File: src/rtl/coin_bank.sv
// Credit accumulator with per-channel coin edge detection, ceiling rejection and greedy change payout.
// Optional build macro COIN_BANK_SYNC_EN adds a 2-flop synchroniser on every coin_in bit.
module coin_bank #(
  parameter int                         NUM_COINS    = 3,
  parameter int                         CREDIT_W     = 8,
  parameter logic [8*NUM_COINS-1:0]     COIN_VALUES  = {8'd25, 8'd10, 8'd5},
  parameter int                         MAX_CREDIT   = 200,
  parameter int                         DISPENSE_GAP = 2
) (
  input  logic                 clk,
  input  logic                 reset,
  input  logic [NUM_COINS-1:0] coin_in,
  input  logic [CREDIT_W-1:0]  price,
  input  logic                 vend_req,
  input  logic                 refund_req,
  output logic [CREDIT_W-1:0]  credit,
  output logic                 vend_ok,
  output logic                 vend_fail,
  output logic [NUM_COINS-1:0] coin_reject,
  output logic [NUM_COINS-1:0] change_out,
  output logic                 busy
);

  localparam int SW = CREDIT_W + 2;
  localparam int GW = (DISPENSE_GAP > 1) ? $clog2(DISPENSE_GAP) : 1;
  localparam logic [GW-1:0] GAP_RELOAD = GW'(DISPENSE_GAP - 1);
  localparam logic [SW-1:0] MAX_S      = SW'(MAX_CREDIT);

  typedef enum logic {IDLE, DISPENSE} state_t;

  state_t                state, state_n;
  logic [CREDIT_W-1:0]   credit_n, remaining, remaining_n, rem_next;
  logic [GW-1:0]         gap, gap_n;
  logic [NUM_COINS-1:0]  coin_s, hist, det;
  logic [NUM_COINS-1:0]  rej_n, chg_n;
  logic                  ok_n, fail_n, found;
  logic [SW-1:0]         run, pick_val;
  int                    pick;

  function automatic logic [SW-1:0] coin_val(input int i);
    return SW'(COIN_VALUES[8*i +: 8]);
  endfunction

`ifdef COIN_BANK_SYNC_EN
  logic [NUM_COINS-1:0] sync1, sync2;
  always_ff @(posedge clk or posedge reset) begin
    if (reset) begin
      sync1 <= '1;
      sync2 <= '1;
    end else begin
      sync1 <= coin_in;
      sync2 <= sync1;
    end
  end
  assign coin_s = sync2;
`else
  assign coin_s = coin_in;
`endif

  // History resets high so a coin held across reset release is not an edge.
  assign det  = coin_s & ~hist;
  assign busy = (state == DISPENSE);

  always_ff @(posedge clk or posedge reset) begin
    if (reset) begin
      state       <= IDLE;
      hist        <= '1;
      credit      <= '0;
      remaining   <= '0;
      gap         <= '0;
      vend_ok     <= 1'b0;
      vend_fail   <= 1'b0;
      coin_reject <= '0;
      change_out  <= '0;
    end else begin
      state       <= state_n;
      hist        <= coin_s;
      credit      <= credit_n;
      remaining   <= remaining_n;
      gap         <= gap_n;
      vend_ok     <= ok_n;
      vend_fail   <= fail_n;
      coin_reject <= rej_n;
      change_out  <= chg_n;
    end
  end

  always_comb begin
    state_n     = state;
    credit_n    = credit;
    remaining_n = remaining;
    gap_n       = gap;
    ok_n        = 1'b0;
    fail_n      = 1'b0;
    rej_n       = '0;
    chg_n       = '0;
    run         = '0;
    pick        = 0;
    pick_val    = '0;
    found       = 1'b0;
    rem_next    = '0;
    case (state)
      IDLE: begin
        if (refund_req) begin
          rej_n = det;
          if (credit != '0) begin
            remaining_n = credit;
            credit_n    = '0;
            gap_n       = '0;
            state_n     = DISPENSE;
          end
        end else if (vend_req) begin
          rej_n = det;
          if (credit >= price) begin
            ok_n        = 1'b1;
            remaining_n = credit - price;
            credit_n    = '0;
            gap_n       = '0;
            if (credit != price) state_n = DISPENSE;
          end else begin
            fail_n = 1'b1;
          end
        end else begin
          // Lower channels claim headroom first; the running sum cannot wrap.
          run = SW'(credit);
          for (int i = 0; i < NUM_COINS; i++) begin
            if (det[i]) begin
              if (run + coin_val(i) <= MAX_S) run = run + coin_val(i);
              else rej_n[i] = 1'b1;
            end
          end
          credit_n = run[CREDIT_W-1:0];
        end
      end
      DISPENSE: begin
        rej_n = det;
        if (gap == '0) begin
          for (int i = 0; i < NUM_COINS; i++) begin
            if (coin_val(i) <= SW'(remaining)) begin
              pick  = i;
              found = 1'b1;
            end
          end
          if (found) begin
            pick_val = coin_val(pick);
            rem_next = CREDIT_W'(SW'(remaining) - pick_val);
            for (int i = 0; i < NUM_COINS; i++) begin
              if (i == pick) chg_n[i] = 1'b1;
            end
            remaining_n = rem_next;
            gap_n       = GAP_RELOAD;
            if (SW'(rem_next) < coin_val(0)) begin
              state_n     = IDLE;
              credit_n    = rem_next;
              remaining_n = '0;
              gap_n       = '0;
            end
          end else begin
            // Residue below the smallest coin stays as credit.
            state_n     = IDLE;
            credit_n    = remaining;
            remaining_n = '0;
            gap_n       = '0;
          end
        end else begin
          gap_n = gap - 1'b1;
        end
      end
      default: state_n = IDLE;
    endcase
  end

endmodule

File: config.mk
export PLATFORM = asap7
export DESIGN_NAME = coin_bank
export DESIGN_NICKNAME = d
export VERILOG_FILES = /design/src/rtl/coin_bank.sv
export SDC_FILE = /design/constraint.sdc
export NUM_CORES = 1
export LEC_CHECK = 0
export ABC_AREA = 1
export ABC_CLOCK_PERIOD_IN_PS = 710
export BUFFER_PORTS_ARGS = -buffer_cell BUFx3_ASAP7_75t_R
export CAP_MARGIN = 20
export CORE_MARGIN = 1
export CORE_UTILIZATION = 65
export CORNER = BC
export CTS_CLUSTER_SIZE = 28
export DETAILED_ROUTE_END_ITERATION = 16
export PLACE_DENSITY = 0.95
export SETUP_SLACK_MARGIN = 30.0
export SYNTH_ARGS = -nofsm -noshare
export SYNTH_HDL_FRONTEND = slang
export SYNTH_SLANG_ARGS = --single-unit
File: constraint.sdc
# times in ps, capacitances in fF
create_clock -name clk -period 710 [get_ports clk]
set_input_delay 71 -clock clk [delete_from_list [all_inputs] [get_ports clk]]
set_output_delay 71 -clock clk [all_outputs]
set_load 1 [all_outputs]
==> tab_implementation.tex, run 1 <==
\begin{tabular}{lr}
\hline
Metric & Value \\
\hline
\multicolumn{2}{l}{\textbf{Run status}} \\
\quad Status & finished, final reports clean \\
\multicolumn{2}{l}{\textbf{Power and ir drop}} \\
\quad Power density over the cells & 14,210 nW/µm² \\
\quad Worst IR Drop VDD & slightly above 4 mV \\
\quad Leakage & roughly 0.032 µW \\
\multicolumn{2}{l}{\textbf{Setup path}} \\
\quad Worst Path Arrival & a little under 600 ps \\
\quad Register-to-register path setup slack & 150 ps \\
\quad Endpoint class of the critical path & register \\
\quad Endpoint required time on the critical path & approximately 730 ps \\
\quad R2r endpoint & credit[5]\$\_DFFE\_PP0P\_ \\
\quad Maximum net fanout on the critical path & 9 \\
\quad Worst reg2reg startpoint & credit[2]\$\_DFFE\_PP0P\_ \\
\quad Kind of critical path & register to register \\
\quad Logic depth of the worst register-to-register path & 23 \\
\quad Kind of launch point of the worst setup path & register \\
\multicolumn{2}{l}{\textbf{STA}} \\
\quad Crit path setup slack, layout & between 150 and 200 ps \\
\quad WHS & just under 30 ps \\
\quad Setup TNS & 0 ps \\
\quad Period Utilization, post-route & 78.82\% \\
\quad Crit path time final & approximately 560 ps \\
\quad Worst slew margin relative to its limit & approximately two fifths \\
\quad Achievable clock frequency & about 1800 MHz \\
\quad RSZ-0062 raised after global routing & no \\
\quad Total count of max-transition violations in the final report & 0 \\
\quad Number of hold-slack violations in the final timing report & 0 \\
\quad Layout Skew & 3.939 ps \\
\quad Worst-margin pin slew & between 150 and 200 ps \\
\quad Final Setup Violations & 0 \\
\multicolumn{2}{l}{\textbf{Synth}} \\
\quad Count of unique library cells instantiated by Yosys & 39 \\
\quad Flop and latch count out of synthesis & 29 \\
\quad Compound-Gate Fraction of Synth Area & between 20\% and 30\% \\
\quad Simple-Gate Fraction of Synth Area & a little under a third \\
\quad Largest family of logic cells by synthesized area & simple AND/OR/NAND/NOR gates \\
\quad Xor/xnor share of the synthesized area & 6.802\% \\
\quad Gate Count Post-Synth & 429 \\
\quad Post-Synthesis Cell Area & around 50 µm² \\
\quad Arithmetic-cell share of the synthesized area counting full adders, half adders and majority gates & under 10\% \\
\quad YS warnings & 1 \\
\quad Mean cell area of the mapped netlist & around 0.12 µm² \\
\quad Sequential cell area fraction in the yosys report & roughly 22\% \\
\multicolumn{2}{l}{\textbf{Drt}} \\
\quad Detailed Route Iter0 Violations & between 50 and 60 \\
\quad Via-to-Cell Ratio & 6.898 \\
\quad Detailed-route via count & about 3.8k \\
\quad Remaining number of nets flagged by the antenna check after routing & 0 \\
\quad Count of unresolved DRC violations after routing & 0 \\
\quad Drt wl/cell & between 1.5 and 2 µm \\
\quad Final wirelength & 977 µm \\
\quad 1st-pass router iterations & 4 \\
\multicolumn{2}{l}{\textbf{Clocking}} \\
\quad Clock edge transition at the registers on the reported setup and hold paths & roughly 22 ps \\
\quad Total number of H-tree levels & 2 \\
\quad Clock Sinks & 29 \\
\quad Number of buffers added for setup after CTS & 0 \\
\quad Clock root cell & BUFx2\_ASAP7\_75t\_R \\
\quad TritonCTS clock tree & done \\
\quad Number of clock buffers inserted by TritonCTS & 5 \\
\quad Total of hold buffers inserted after clock tree synthesis & 0 \\
\quad Worst skew pair latency & $\sim$38 ps \\
\quad Resized Gates After CTS & 0 \\
\quad Maximum buffer depth of the clock tree & 2 \\
\multicolumn{2}{l}{\textbf{Global routing}} \\
\quad M4 Track Usage GR & 2.044\% \\
\quad Pin count of the biggest net entering global routing & 30 \\
\quad Wire length of the first global-routing pass & 1607 µm \\
\quad Gr busiest metal & M3 \\
\quad Vias in the first global route & 3,541 \\
\quad Global-route congestion overflow total & 0 \\
\quad M2 Use GR & 22.20\% \\
\quad Total Routing Usage GR & 10.86\% \\
\quad Routing usage on M3 & between 20\% and 30\% \\
\multicolumn{2}{l}{\textbf{Die}} \\
\quad Die outline area & 115.5 µm² \\
\quad Height of the die & between 10 and 15 µm \\
\quad Top-Level Pins & 32 \\
\quad Row cnt & 32 \\
\quad Effective utilization at floorplan & 66.21\% \\
\quad Core area & 75.12 µm² \\
\quad Die extent in x & between 10 and 15 µm \\
\multicolumn{2}{l}{\textbf{Hold path}} \\
\quad Cell depth of the worst min-delay path & 1 \\
\quad Hold WC Path Type & input pin to register \\
\quad Hold Path Origin & coin\_in[0] \\
\quad Sink of the worst hold path & hist[0]\$\_DFF\_PP1\_ \\
\multicolumn{2}{l}{\textbf{Layout}} \\
\quad Synth-to-layout area growth & 10.97\% \\
\quad Number of nets in the final layout & between 500 and 600 \\
\quad Commonest cells after routing, fill and taps aside & 71 x INVx1\_ASAP7\_75t\_R, 40 x NOR2x1\_ASAP7\_75t\_R, 39 x OAI21x1\_ASAP7\_75t\_R, 36 x NAND2x1\_ASAP7\_75t\_R, 35 x AO21x1\_ASAP7\_75t\_R \\
\quad Fraction of final layout cells with drive strength greater than 1 & around 27\% \\
\quad Count of inserted antenna diode cells & 0 \\
\quad Cell Count, Final, Fillers Out & between 500 and 600 \\
\quad Most common cell after layout, fill and taps aside & INVx1\_ASAP7\_75t\_R \\
\quad Final design instance area without fill & 55.19 µm² \\
\multicolumn{2}{l}{\textbf{Placed design}} \\
\quad Quantity of I/O buffers inserted on ports & 31 \\
\quad HPWL Detailed & around 810 µm \\
\quad Pre-CTS setup slack & roughly 160 ps \\
\quad Placed Cells & 539 \\
\quad Routability cong. & approximately 0.55 \\
\quad Cell Area, Placed & 54.24 µm² \\
\multicolumn{2}{l}{\textbf{Flow run}} \\
\quad \# Max-Cap Violations & 0 \\
\hline
\end{tabular}
## synthesized netlist by cell type (all sizes together)
| cell | instances | area share (%) |
|---|---|---|
| INV | 79 | 7.3 |
| NAND2 | 48 | 9.9 |
| NOR2 | 44 | 8.2 |
| OAI21 | 39 | 9.1 |
| AO21 | 36 | 6.4 |
| AOI21 | 30 | 7.0 |
| DFFASRHQN | 29 | 22 |
| AND2 | 24 | 4.3 |
| XOR2 | 18 | 5.8 |
| OA21 | 17 | 3.5 |
| AND3 | 14 | 2.5 |
| BUF | 13 | 2.6 |
| NAND3 | 10 | 3.5 |
| FA | 4 | 1.6 |
| AO221 | 3 | 0.88 |
| AO32 | 3 | 0.70 |
| NOR3 | 3 | 0.97 |
| OA211 | 3 | 0.70 |
| XNOR2 | 3 | 0.97 |
| AND4 | 2 | 0.41 |
| AND5 | 1 | 0.23 |
| AOI211 | 1 | 0.35 |
| MAJ | 1 | 0.26 |
| OR2 | 1 | 0.18 |
| OR3 | 1 | 0.18 |
| OR5 | 1 | 0.23 |
| TIEHI | 1 | 0.088 |
## worst max-delay path by stage
stage                                      from                     to  slack (ps)  depth (start not counted)
after CTS                 credit[2]$_DFFE_PP0P_  credit[5]$_DFFE_PP0P_         160                         23
after detailed placement  credit[2]$_DFFE_PP0P_  credit[5]$_DFFE_PP0P_         165                         23
after floorplan           credit[2]$_DFFE_PP0P_  credit[5]$_DFFE_PP0P_         216                         26
final                     credit[2]$_DFFE_PP0P_  credit[5]$_DFFE_PP0P_         150                         23
after global routing      credit[2]$_DFFE_PP0P_  credit[5]$_DFFE_PP0P_         134                         25
after global placement    credit[2]$_DFFE_PP0P_  credit[5]$_DFFE_PP0P_         177                         23
## area by class of cell
class	count	area [µm²]
Tap cell	64	1.866
Inverter	79	3.616
Tie cell	29	1.268
Fill cell	390	19.93
Clock buffer	8	0.9477
Sequential cell	29	10.99
Multi-Input combinational cell	307	33.78
Timing Repair Buffer	31	2.712
## critical path: stages, from the launching register on
cell	delay (ps)
DFFASRHQNx1_ASAP7_75t_R	75
OAI21x1_ASAP7_75t_R	40
NAND3x2_ASAP7_75t_R	28
XOR2x2_ASAP7_75t_R	28
INVx1_ASAP7_75t_R	10
NOR2x1_ASAP7_75t_R	10
OAI21x1_ASAP7_75t_R	29
NAND2x1_ASAP7_75t_R	17
NAND2x2_ASAP7_75t_R	16
INVx2_ASAP7_75t_R	12
AOI21x1_ASAP7_75t_R	32
NOR2x2_ASAP7_75t_R	22
INVx1_ASAP7_75t_R	12
AOI21x1_ASAP7_75t_R	10
OAI21x1_ASAP7_75t_R	26
OAI21x1_ASAP7_75t_R	13
NAND3x1_ASAP7_75t_R	26
NOR2x1_ASAP7_75t_R	24
OAI21x1_ASAP7_75t_R	22
AOI21x1_ASAP7_75t_R	13
AOI21x1_ASAP7_75t_R	31
NAND2x2_ASAP7_75t_R	15
AND2x4_ASAP7_75t_R	18
OAI21x1_ASAP7_75t_R	8
## flip-flops by register name, summed over array words and instances (netlist names)
name         cells
credit           8
remaining        8
change_out       3
coin_reject      3
hist             3
busy             1
gap              1
vend_fail        1
vend_ok          1
## power breakdown
group	leakage [µW]	switching (µW)	internal, µW
combinational	0.0279	341	264
clock	0.000750	22.0	31.5
sequential	0.00323	39.5	86.3
## layer usage
layer	wire, µm	part of all wire, %
M7	0	0
M6	0	0
M5	25	2.6
M4	97	9.9
M3	561	57
M2	292	30
## kinds of logic (layout without fill, tap and decap cells)
kind of cell    Yosys count  count (layout)
compound gates          132             132
xor+xnor                 21              21
fa+ha+maj                 5               5
buf+inv                  92             118
flops                    29              29
other cells               1              29
simple gates            149             149
## metrics by stage
step | total power, µW | util (%)
after floorplan | 669.5 | -
after global placement | 715.6 | 72.21
after detailed placement | 725.7 | 72.21
after CTS | 780.2 | 73.47
after global routing | 809.0 | 73.47
final | 784.0 | 73.47
No activity file was read; power rests on OpenSTA's default activity.
==> inputs of run 2 (changes only) <==
--- a/config.mk
+++ b/config.mk
@@ -6,15 +6,15 @@
 export NUM_CORES = 1
 export LEC_CHECK = 0
 export ABC_AREA = 1
-export ABC_CLOCK_PERIOD_IN_PS = 710
+export ABC_CLOCK_PERIOD_IN_PS = 530
 export BUFFER_PORTS_ARGS = -buffer_cell BUFx3_ASAP7_75t_R
 export CAP_MARGIN = 20
 export CORE_MARGIN = 1
-export CORE_UTILIZATION = 65
+export CORE_UTILIZATION = 61
 export CORNER = BC
 export CTS_CLUSTER_SIZE = 28
 export DETAILED_ROUTE_END_ITERATION = 16
-export PLACE_DENSITY = 0.95
+export PLACE_DENSITY = 0.93
 export SETUP_SLACK_MARGIN = 30.0
 export SYNTH_ARGS = -nofsm -noshare
 export SYNTH_HDL_FRONTEND = slang
==> constraint.sdc (replaced) <==
# times in ps, capacitances in fF
create_clock -name clk -period 530 [get_ports clk]
set_input_delay 53 -clock clk [delete_from_list [all_inputs] [get_ports clk]]
set_output_delay 53 -clock clk [all_outputs]
set_load 1 [all_outputs]
==> run 2 against run 1 <==
Against the previous run: final area is 8.6% higher; combinational power up 53%; critical endpoint is now credit[0]$_DFFE_PP0P_; register-to-register slack worse by 120 ps; first-iteration DRC count grew 37%; critical path type unchanged; routed wire length up 17%; largest power group unchanged; largest cell class unchanged.
==> tab_implementation.tex, run 2 (same netlist as run 1, synthesis figures left out) <==
\begin{tabular}{lr}
\hline
Metric & Value \\
\hline
\multicolumn{2}{l}{\textbf{Run status}} \\
\quad Status & finished, final reports clean \\
\multicolumn{2}{l}{\textbf{Drt}} \\
\quad Count of unresolved DRC violations after routing & 0 (unchanged) \\
\quad Drt wl/cell & 1.911 µm (+7.0\%) \\
\quad M4 wire length & 110 µm (+13\%) \\
\quad Remaining number of nets flagged by the antenna check after routing & 0 (unchanged) \\
\quad Detailed-route via count & 4,088 (+8.3\%) \\
\quad Detailed Route Iter0 Violations & 78 (+37\%) \\
\quad M2 WL & 337 µm (+15\%) \\
\quad Final wirelength & 1139 µm (+17\%) \\
\quad Amount of wire on M3 after detailed routing & 644 µm (+15\%) \\
\quad Top routing layer in use & M5 \\
\quad Via-to-Cell Ratio & 6.859 (-0.56\%) \\
\quad 1st-pass router iterations & 4 (unchanged) \\
\multicolumn{2}{l}{\textbf{Power and ir drop}} \\
\quad Power density over the cells & 18,660 nW/µm² (+31\%) \\
\quad Leakage & 0.03679 µW (+15\%) \\
\quad Worst IR Drop VDD & 6.336 mV (+54\%) \\
\multicolumn{2}{l}{\textbf{STA}} \\
\quad Worst slew margin relative to its limit & 37.34\% (-3.0 points) \\
\quad Achievable clock frequency & 1989 MHz (+11\%) \\
\quad Crit path time final & 502.7 ps (-56.98 ps) \\
\quad Layout Skew & 3.952 ps (+0.01350 ps) \\
\quad RSZ-0062 raised after global routing & yes \\
\quad Total count of max-transition violations in the final report & 0 (unchanged) \\
\quad Period Utilization, post-route & 94.85\% (+16 points) \\
\quad Worst-margin pin slew & 200.5 ps (+9.677 ps) \\
\quad Number of hold-slack violations in the final timing report & 0 (unchanged) \\
\quad Setup TNS & 0 ps (unchanged) \\
\quad WHS & 12.99 ps (-16.20 ps) \\
\quad Final Setup Violations & 0 (unchanged) \\
\multicolumn{2}{l}{\textbf{Clocking}} \\
\quad Total number of H-tree levels & 2 (unchanged) \\
\quad TritonCTS clock tree & done \\
\quad Maximum buffer depth of the clock tree & 2 (unchanged) \\
\quad Clock root cell & BUFx2\_ASAP7\_75t\_R \\
\quad Total of hold buffers inserted after clock tree synthesis & 0 (unchanged) \\
\quad Clock edge transition at the registers on the reported setup and hold paths & 20 ps (-2 ps) \\
\quad Number of clock buffers inserted by TritonCTS & 5 (unchanged) \\
\quad Clock Sinks & 29 (unchanged) \\
\quad Worst skew pair latency & 37 ps (about the same) \\
\multicolumn{2}{l}{\textbf{Placed design}} \\
\quad Cell Area, Placed & 54.91 µm² (+1.2\%) \\
\quad Quantity of I/O buffers inserted on ports & 31 (unchanged) \\
\quad Routability cong. & 0.5682 (+3.7\%) \\
\quad HPWL Detailed & 814.9 µm (+1.1\%) \\
\multicolumn{2}{l}{\textbf{Layout}} \\
\quad Count of inserted antenna diode cells & 0 (unchanged) \\
\quad Registers with the most flip-flops & credit: 8 flops, remaining: 8 flops \\
\quad Synth-to-layout area growth & 20.55\% \\
\quad Final design instance area without fill & 59.95 µm² (+8.6\%) \\
\quad Most common cell after layout, fill and taps aside & BUFx3\_ASAP7\_75t\_R \\
\quad Fraction of final layout cells with drive strength greater than 1 & 36.04\% (+8.9 points) \\
\quad Number of nets in the final layout & 549 (+9.6\%) \\
\quad Commonest cells after routing, fill and taps aside & 76 x BUFx3\_ASAP7\_75t\_R, 67 x INVx1\_ASAP7\_75t\_R, 39 x OAI21x1\_ASAP7\_75t\_R, 36 x NOR2x1\_ASAP7\_75t\_R, 35 x AO21x1\_ASAP7\_75t\_R \\
\multicolumn{2}{l}{\textbf{Global routing}} \\
\quad Total Routing Usage GR & 10.13\% (-0.73 points) \\
\quad Global-route congestion overflow total & 0 (unchanged) \\
\quad Wire length of the first global-routing pass & 1622 µm (+0.93\%) \\
\quad Pin count of the biggest net entering global routing & 30 (unchanged) \\
\quad Vias in the first global route & 3,592 (+1.4\%) \\
\multicolumn{2}{l}{\textbf{Setup path}} \\
\quad Maximum net fanout on the critical path & 7 (-2) \\
\quad Endpoint required time on the critical path & 555 ps (-179 ps) \\
\quad Kind of launch point of the worst setup path & register \\
\quad Kind of critical path & register to register \\
\quad Endpoint class of the critical path & register \\
\quad Worst Path Arrival & 527 ps (-56 ps) \\
\multicolumn{2}{l}{\textbf{Flow run}} \\
\quad \# Max-Cap Violations & 0 (unchanged) \\
\multicolumn{2}{l}{\textbf{Die}} \\
\quad Core area & 79.87 µm² (+6.3\%) \\
\quad Height of the die & 11.03 µm (+2.6\%) \\
\quad Row cnt & 33 (+3.1\%) \\
\quad Die extent in x & 11.03 µm (+2.6\%) \\
\quad Effective utilization at floorplan & 62.27\% (-3.9 points) \\
\quad Die outline area & 121.6 µm² (+5.3\%) \\
\quad Top-Level Pins & 32 (unchanged) \\
\multicolumn{2}{l}{\textbf{Hold path}} \\
\quad Hold WC Path Type & input pin to register \\
\hline
\end{tabular}
==> run 2: cell count changes in the layout (fill, tap and decap cells not counted), moves of 3 or more <==
cell	previous run	this run
NOR2x1_ASAP7_75t_R	40	36
NAND2x2_ASAP7_75t_R	12	16
NAND2x1_ASAP7_75t_R	36	32
INVx1_ASAP7_75t_R	71	67
BUFx6f_ASAP7_75t_R	0	3
INVx2_ASAP7_75t_R	6	9
NOR2x2_ASAP7_75t_R	4	8
BUFx3_ASAP7_75t_R	31	76
==> run 2: path summary, 6_finish.rpt <==
path	startpoint	endpoint	slack (ps)	cells past startpoint
hold reg to reg	remaining[0]$_DFFE_PP0P_	remaining[0]$_DFFE_PP0P_	43	1
max in group asynchronous	reset	hist[0]$_DFF_PP1_	399	2
hold / removal	coin_in[0]	hist[0]$_DFF_PP1_	13	1
setup reg to reg	credit[1]$_DFFE_PP0P_	credit[0]$_DFFE_PP0P_	27	27
setup / recovery	credit[1]$_DFFE_PP0P_	credit[0]$_DFFE_PP0P_	27	27
min in group asynchronous	reset	coin_reject[2]$_DFF_PP0_	62	2
==> run 2: timing repair <==
| action | in CTS | in global routing |
|---|---|---|
| endpoints found under the setup margin | 6 | 7 |
| pin swaps | 1 | 31 |
| setup buffers | 3 | 38 |
| gates resized for setup | 1 | 16 |
==> run 2: layout make-up <==
class	count	area, µm²
tie cells	29	1.268
repair buffers	79	7.086
flip-flops and latches	29	10.99
multi-input cells	307	34.38
fillers	330	19.92
inverters	79	3.689
clock buffers	7	0.6124
well taps	66	1.925
==> run 2: where the power goes <==
part	switching (µW)	internal, µW
sequential	27.9	116
clock	28.1	23.5
combinational	513	411
total	569	550
==> run 2: through the flow <==
step | utilization, % | setup slack [ps] | power, µW | instances
3_3_place_gp | 68.75 | 25.78 | 974.2 | 548
3_5_place_dp | 68.75 | 17.62 | 986.8 | 548
4_1_cts | 69.99 | 31.08 | 1045 | 558
5_1_grt | 75.06 | 14.23 | 1154 | 596
6_report | 75.06 | 27.32 | 1119 | 596
2_1_floorplan | - | 36.43 | 896.9 | 457
==> run 2: worst max-delay path, cell delays in order, from the launching register on <==
cell and delay (ps):
DFFASRHQNx1_ASAP7_75t_R 49, OAI21x1_ASAP7_75t_R 33, BUFx3_ASAP7_75t_R 21, XOR2x2_ASAP7_75t_R 26, INVx2_ASAP7_75t_R 7, OAI21x1_ASAP7_75t_R 6, OAI21x1_ASAP7_75t_R 11, OAI21x1_ASAP7_75t_R 30
NAND2x1_ASAP7_75t_R 16, NAND2x2_ASAP7_75t_R 20, INVx4_ASAP7_75t_R 9, NAND2x2_ASAP7_75t_R 16, NOR2x2_ASAP7_75t_R 15, NAND2x2_ASAP7_75t_R 15, NOR2x2_ASAP7_75t_R 12, INVx2_ASAP7_75t_R 7
OAI21x1_ASAP7_75t_R 18, BUFx3_ASAP7_75t_R 22, NOR3x2_ASAP7_75t_R 11, NOR2x2_ASAP7_75t_R 13, NAND3x1_ASAP7_75t_R 20, BUFx3_ASAP7_75t_R 18, AOI21x1_ASAP7_75t_R 13, OAI21x1_ASAP7_75t_R 15
OAI21x1_ASAP7_75t_R 18, NAND2x1_ASAP7_75t_R 16, NAND2x1_ASAP7_75t_R 9, AOI21x1_ASAP7_75t_R 10
==> run 2: metal layers <==
layer,global-route usage (%),vias to the layer above
M1,-,1541
M2,20.65,2191
M3,23.92,301
M4,1.577,55
M5,2.355,0
M6,0,0
M7,0,-
==> inputs of run 3 (changes only) <==
--- a/config.mk
+++ b/config.mk
@@ -5,16 +5,16 @@
 export SDC_FILE = /design/constraint.sdc
 export NUM_CORES = 1
 export LEC_CHECK = 0
-export ABC_AREA = 1
+export ABC_AREA = 0
 export ABC_CLOCK_PERIOD_IN_PS = 530
 export BUFFER_PORTS_ARGS = -buffer_cell BUFx3_ASAP7_75t_R
 export CAP_MARGIN = 20
 export CORE_MARGIN = 1
-export CORE_UTILIZATION = 61
+export CORE_UTILIZATION = 60
 export CORNER = BC
 export CTS_CLUSTER_SIZE = 28
 export DETAILED_ROUTE_END_ITERATION = 16
-export PLACE_DENSITY = 0.93
+export PLACE_DENSITY = 0.92
 export SETUP_SLACK_MARGIN = 30.0
 export SYNTH_ARGS = -nofsm -noshare
 export SYNTH_HDL_FRONTEND = slang
==> run 3 against run 2 <==
Against the previous run: non-clock buffer count down 47; first-iteration DRC count grew 24%; clock skew decreased by 0.24 ps; count of clock-buffer cells in the layout did not move; clock power barely moved; combinational power down 32%; sequential power rose by 20%; die area fell by 9.3%; sequential share of layout area is 4.4 points higher; critical path type unchanged; power decreased by 24%; sequential cell count did not move; worst hold slack lost 0.90 ps; critical endpoint is now credit[1]$_DFFE_PP0P_.
==> tab_implementation.tex, run 3 <==
\begin{tabular}{lr}
\hline
Metric & Value \\
\hline
\multicolumn{2}{l}{\textbf{Die}} \\
\quad Core area & 70.51 µm² (-12\%) \\
\quad Die outline area & 110.3 µm² (-9.3\%) \\
\quad Height of the die & 10.50 µm (-4.8\%) \\
\quad Row cnt & 31 (-6.1\%) \\
\quad Die extent in x & 10.50 µm (-4.8\%) \\
\quad Effective utilization at floorplan & 61.52\% (-0.75 points) \\
\quad Top-Level Pins & 32 (unchanged) \\
\multicolumn{2}{l}{\textbf{Clocking}} \\
\quad Clock root cell & BUFx2\_ASAP7\_75t\_R \\
\quad Total number of H-tree levels & 2 (unchanged) \\
\quad Maximum buffer depth of the clock tree & 2 (unchanged) \\
\quad Clock Sinks & 29 (unchanged) \\
\quad Clock edge transition at the registers on the reported setup and hold paths & 21 ps (about the same) \\
\quad TritonCTS clock tree & done \\
\quad Worst skew pair latency & 37 ps (about the same) \\
\quad Number of clock buffers inserted by TritonCTS & 5 (unchanged) \\
\multicolumn{2}{l}{\textbf{Global routing}} \\
\quad Vias in the first global route & 3,069 (-15\%) \\
\quad Wire length of the first global-routing pass & 1435 µm (-12\%) \\
\quad M4 Track Usage GR & 2.168\% (+0.59 points) \\
\quad Global-route congestion overflow total & 0 (unchanged) \\
\quad Gr busiest metal & M3 \\
\quad Pin count of the biggest net entering global routing & 30 (unchanged) \\
\quad Total Routing Usage GR & 9.962\% (-0.17 points) \\
\quad Routing usage on M3 & 21.86\% (-2.1 points) \\
\quad M2 Use GR & 21.77\% (+1.1 points) \\
\multicolumn{2}{l}{\textbf{Layout}} \\
\quad Number of nets in the final layout & 411 (-25\%) \\
\quad Count of inserted antenna diode cells & 0 (unchanged) \\
\quad Commonest cells after routing, fill and taps aside & 37 x INVx1\_ASAP7\_75t\_R, 32 x BUFx3\_ASAP7\_75t\_R, 29 x DFFASRHQNx1\_ASAP7\_75t\_R, 29 x TIEHIx1\_ASAP7\_75t\_R, 25 x AND2x2\_ASAP7\_75t\_R \\
\quad Fraction of final layout cells with drive strength greater than 1 & 39.29\% (+3.2 points) \\
\quad Most common cell after layout, fill and taps aside & INVx1\_ASAP7\_75t\_R \\
\quad Synth-to-layout area growth & 11.53\% \\
\quad Registers with the most flip-flops & credit: 8 flops, remaining: 8 flops \\
\multicolumn{2}{l}{\textbf{Power and ir drop}} \\
\quad Net Switching & 376.1 µW (-34\%) \\
\quad Leakage & 0.02879 µW (-22\%) \\
\quad Overall power of the completed layout & 852.1 µW (-24\%) \\
\quad Cell-internal power & 476.0 µW (-13\%) \\
\quad Power share of the combinational group & 73.7\% (-8.9 points) \\
\quad Clock share of power & 6.1\% (+1.5 points) \\
\quad Sequential fraction of design power & 20.2\% (+7.4 points) \\
\quad Power density over the cells & 17,610 nW/µm² (-5.6\%) \\
\quad Share of total power consumed by net switching & 44.14\% (-6.7 points) \\
\quad Worst IR Drop VDD & 4.204 mV (-34\%) \\
\multicolumn{2}{l}{\textbf{Run status}} \\
\quad Status & finished, final reports clean \\
\multicolumn{2}{l}{\textbf{Synth}} \\
\quad Commonest cells in the netlist & 38 x INVx1\_ASAP7\_75t\_R, 29 x DFFASRHQNx1\_ASAP7\_75t\_R, 25 x AND2x2\_ASAP7\_75t\_R \\
\quad Post-Synthesis Cell Area & 43.38 µm² (-13\%) \\
\quad YS warnings & 1 (unchanged) \\
\quad Post-synth top area share & 25.34\% (+3.2 points) \\
\quad Most repeated cell in the gate-level netlist after synthesis & INVx1\_ASAP7\_75t\_R \\
\quad Count of unique library cells instantiated by Yosys & 41 (+5.1\%) \\
\quad Leading post-synthesis cells by cell area & DFFASRHQNx1\_ASAP7\_75t\_R 25\%, XNOR2x2\_ASAP7\_75t\_R 7.0\%, AND2x2\_ASAP7\_75t\_R 5.0\% \\
\quad Mean cell area of the mapped netlist & 0.1265 µm² (+9.1\%) \\
\quad Sequential cell area fraction in the yosys report & 25.34\% (+3.2 points) \\
\quad Flop and latch count out of synthesis & 29 (unchanged) \\
\quad Fraction of registers with async set or reset after synthesis & 100.0\% (unchanged) \\
\quad Cell accounting for the most synthesized area & DFFASRHQNx1\_ASAP7\_75t\_R \\
\quad Gate Count Post-Synth & 343 (-20\%) \\
\quad Ys flop type & DFFASRHQNx1\_ASAP7\_75t\_R \\
\multicolumn{2}{l}{\textbf{Setup path}} \\
\quad Worst Path Arrival & 510 ps (-18 ps) \\
\quad Endpoint required time on the critical path & 553 ps (about the same) \\
\quad Kind of critical path & register to register \\
\quad Kind of launch point of the worst setup path & register \\
\quad Number of buffer and inverter instances along the worst setup path & 1 (-5) \\
\quad Series of cell instances along the critical path & AND3x1 -> AND2x2 -> OAI21x1 -> OA22x2 -> AND2x2 -> FAx1 -> INVx1 -> FAx1 -> AND2x2 -> AO21x1 -> AOI221x1 -> AND2x2 -> NAND3x1 -> NAND2x1 -> OAI22x1 -> NOR3x1 -> OA211x2 -> AOI21x1 \\
\quad Cell family with the largest share of critical-path delay & simple AND/OR/NAND/NOR gates \\
\quad Biggest cell delay along the critical path & 54 ps (+5 ps) \\
\quad Endpoint class of the critical path & register \\
\quad Crit-path most repeated cell & AND2x2\_ASAP7\_75t\_R \\
\quad Maximum net fanout on the critical path & 8 (+1) \\
\quad Worst path slowest cell & DFFASRHQNx1\_ASAP7\_75t\_R \\
\multicolumn{2}{l}{\textbf{Placed design}} \\
\quad Quantity of I/O buffers inserted on ports & 31 (unchanged) \\
\quad HPWL Detailed & 676.9 µm (-17\%) \\
\quad Routability cong. & 0.5896 (+3.8\%) \\
\multicolumn{2}{l}{\textbf{Flow run}} \\
\quad \# Max-Cap Violations & 0 (unchanged) \\
\multicolumn{2}{l}{\textbf{Drt}} \\
\quad Count of unresolved DRC violations after routing & 0 (unchanged) \\
\quad Final wirelength & 882 µm (-23\%) \\
\quad Amount of wire on M3 after detailed routing & 465 µm (-28\%) \\
\quad Remaining number of nets flagged by the antenna check after routing & 0 (unchanged) \\
\quad Detailed Route Iter0 Violations & 97 (+24\%) \\
\quad Detailed-route via count & 3,393 (-17\%) \\
\quad 1st-pass router iterations & 4 (unchanged) \\
\quad Drt wl/cell & 1.943 µm (+1.7\%) \\
\quad Via-to-Cell Ratio & 7.474 (+9.0\%) \\
\quad M2 WL & 296 µm (-12\%) \\
\quad M4 wire length & 97 µm (-12\%) \\
\multicolumn{2}{l}{\textbf{STA}} \\
\quad Achievable clock frequency & 2055 MHz (+3.3\%) \\
\quad RSZ-0062 raised after global routing & no \\
\quad Total count of max-transition violations in the final report & 0 (unchanged) \\
\quad WHS & 12.09 ps (-0.9025 ps) \\
\quad Final Setup Violations & 0 (unchanged) \\
\quad Worst-margin pin slew & 195.3 ps (-5.173 ps) \\
\quad Layout Skew & 3.708 ps (-0.2445 ps) \\
\quad Period Utilization, post-route & 91.80\% (-3.0 points) \\
\quad Crit path time final & 486.5 ps (-16.13 ps) \\
\quad Number of hold-slack violations in the final timing report & 0 (unchanged) \\
\quad Worst slew margin relative to its limit & 38.95\% (+1.6 points) \\
\quad Setup TNS & 0 ps (unchanged) \\
\multicolumn{2}{l}{\textbf{Hold path}} \\
\quad Hold WC Path Type & input pin to register \\
\hline
\end{tabular}
run 3: cell types whose count changed after synthesis, sizes merged, moves of 9 or more:
cell   before  now
AO21       36   24
OR2         1   12
NAND2      48   20
MAJ         1   12
OR3         1   10
NOR2       44    9
OAI21      39   10
INV        79   38
AOI21      30    6
XNOR2       3   20
run 3: final timing paths:
check	from	endpoint	slack, ps	depth (start not counted)
setup / recovery	remaining[5]$_DFFE_PP0P_	credit[1]$_DFFE_PP0P_	43	18
hold / removal	coin_in[1]	hist[1]$_DFF_PP1_	12	1
setup reg to reg	remaining[5]$_DFFE_PP0P_	credit[1]$_DFFE_PP0P_	43	18
hold reg to reg	remaining[5]$_DFFE_PP0P_	remaining[5]$_DFFE_PP0P_	47	1
max in group asynchronous	reset	hist[0]$_DFF_PP1_	402	2
min in group asynchronous	reset	coin_reject[1]$_DFF_PP0_	64	2
run 3: routing by layer:
metal | vias to the layer above | share of wire, %
M1 | 1246 | -
M2 | 1846 | 34
M3 | 268 | 53
M4 | 31 | 11
M5 | 2 | 2.6
M6 | 0 | 0
M7 | - | 0
run 3: stage by stage:
stage               worst slack (ps)  utilization, %  area, µm²  instances
finish                         43.45           68.61      48.38        454
global route                   29.96           68.61      48.38        454
CTS                            44.15           68.47      48.27        453
detailed placement             49.57           67.60      47.66        446
global placement               62.43           67.60      47.66        446
floorplan                      86.17               -      44.60        371
run 3: cell type report:
type	instances	area (µm²)
multi-input cells	257	29.22
fillers	372	22.13
flip-flops and latches	29	10.99
repair buffers	32	2.799
well taps	62	1.808
inverters	38	1.677
tie cells	29	1.268
clock buffers	7	0.6124
run 3: what timing repair did:
item | 4_1_cts | 5_1_grt
resized for setup | 0 | 1
setup endpoints to repair | 0 | 4
hold buffers | 0 | 0
setup buffers | 0 | 1
endpoints found under the hold margin | 0 | 0
run 3: cell families after synthesis:
kind of cell	Yosys count	share of synthesized area [%]
buffers and inverters	56	7.193
other	1	0.1008
AO/OA/AOI/OAI	94	24.97
flip-flops	29	25.34
adder cells (fa/ha/maj)	16	5.513
AND/OR/NAND/NOR	114	24.61
XOR/XNOR	33	12.27
run 3: power by group through the flow:
| stage | combinational [µW] | clock (µW) | sequential, µW |
|---|---|---|---|
| after floorplan | 594 | 0 | 139 |
| after global placement | 611 | 0 | 173 |
| after detailed placement | 618 | 0 | 174 |
| after CTS | 620 | 52.2 | 172 |
| after global routing | 648 | 55.2 | 175 |
| final | 628 | 51.9 | 172 |
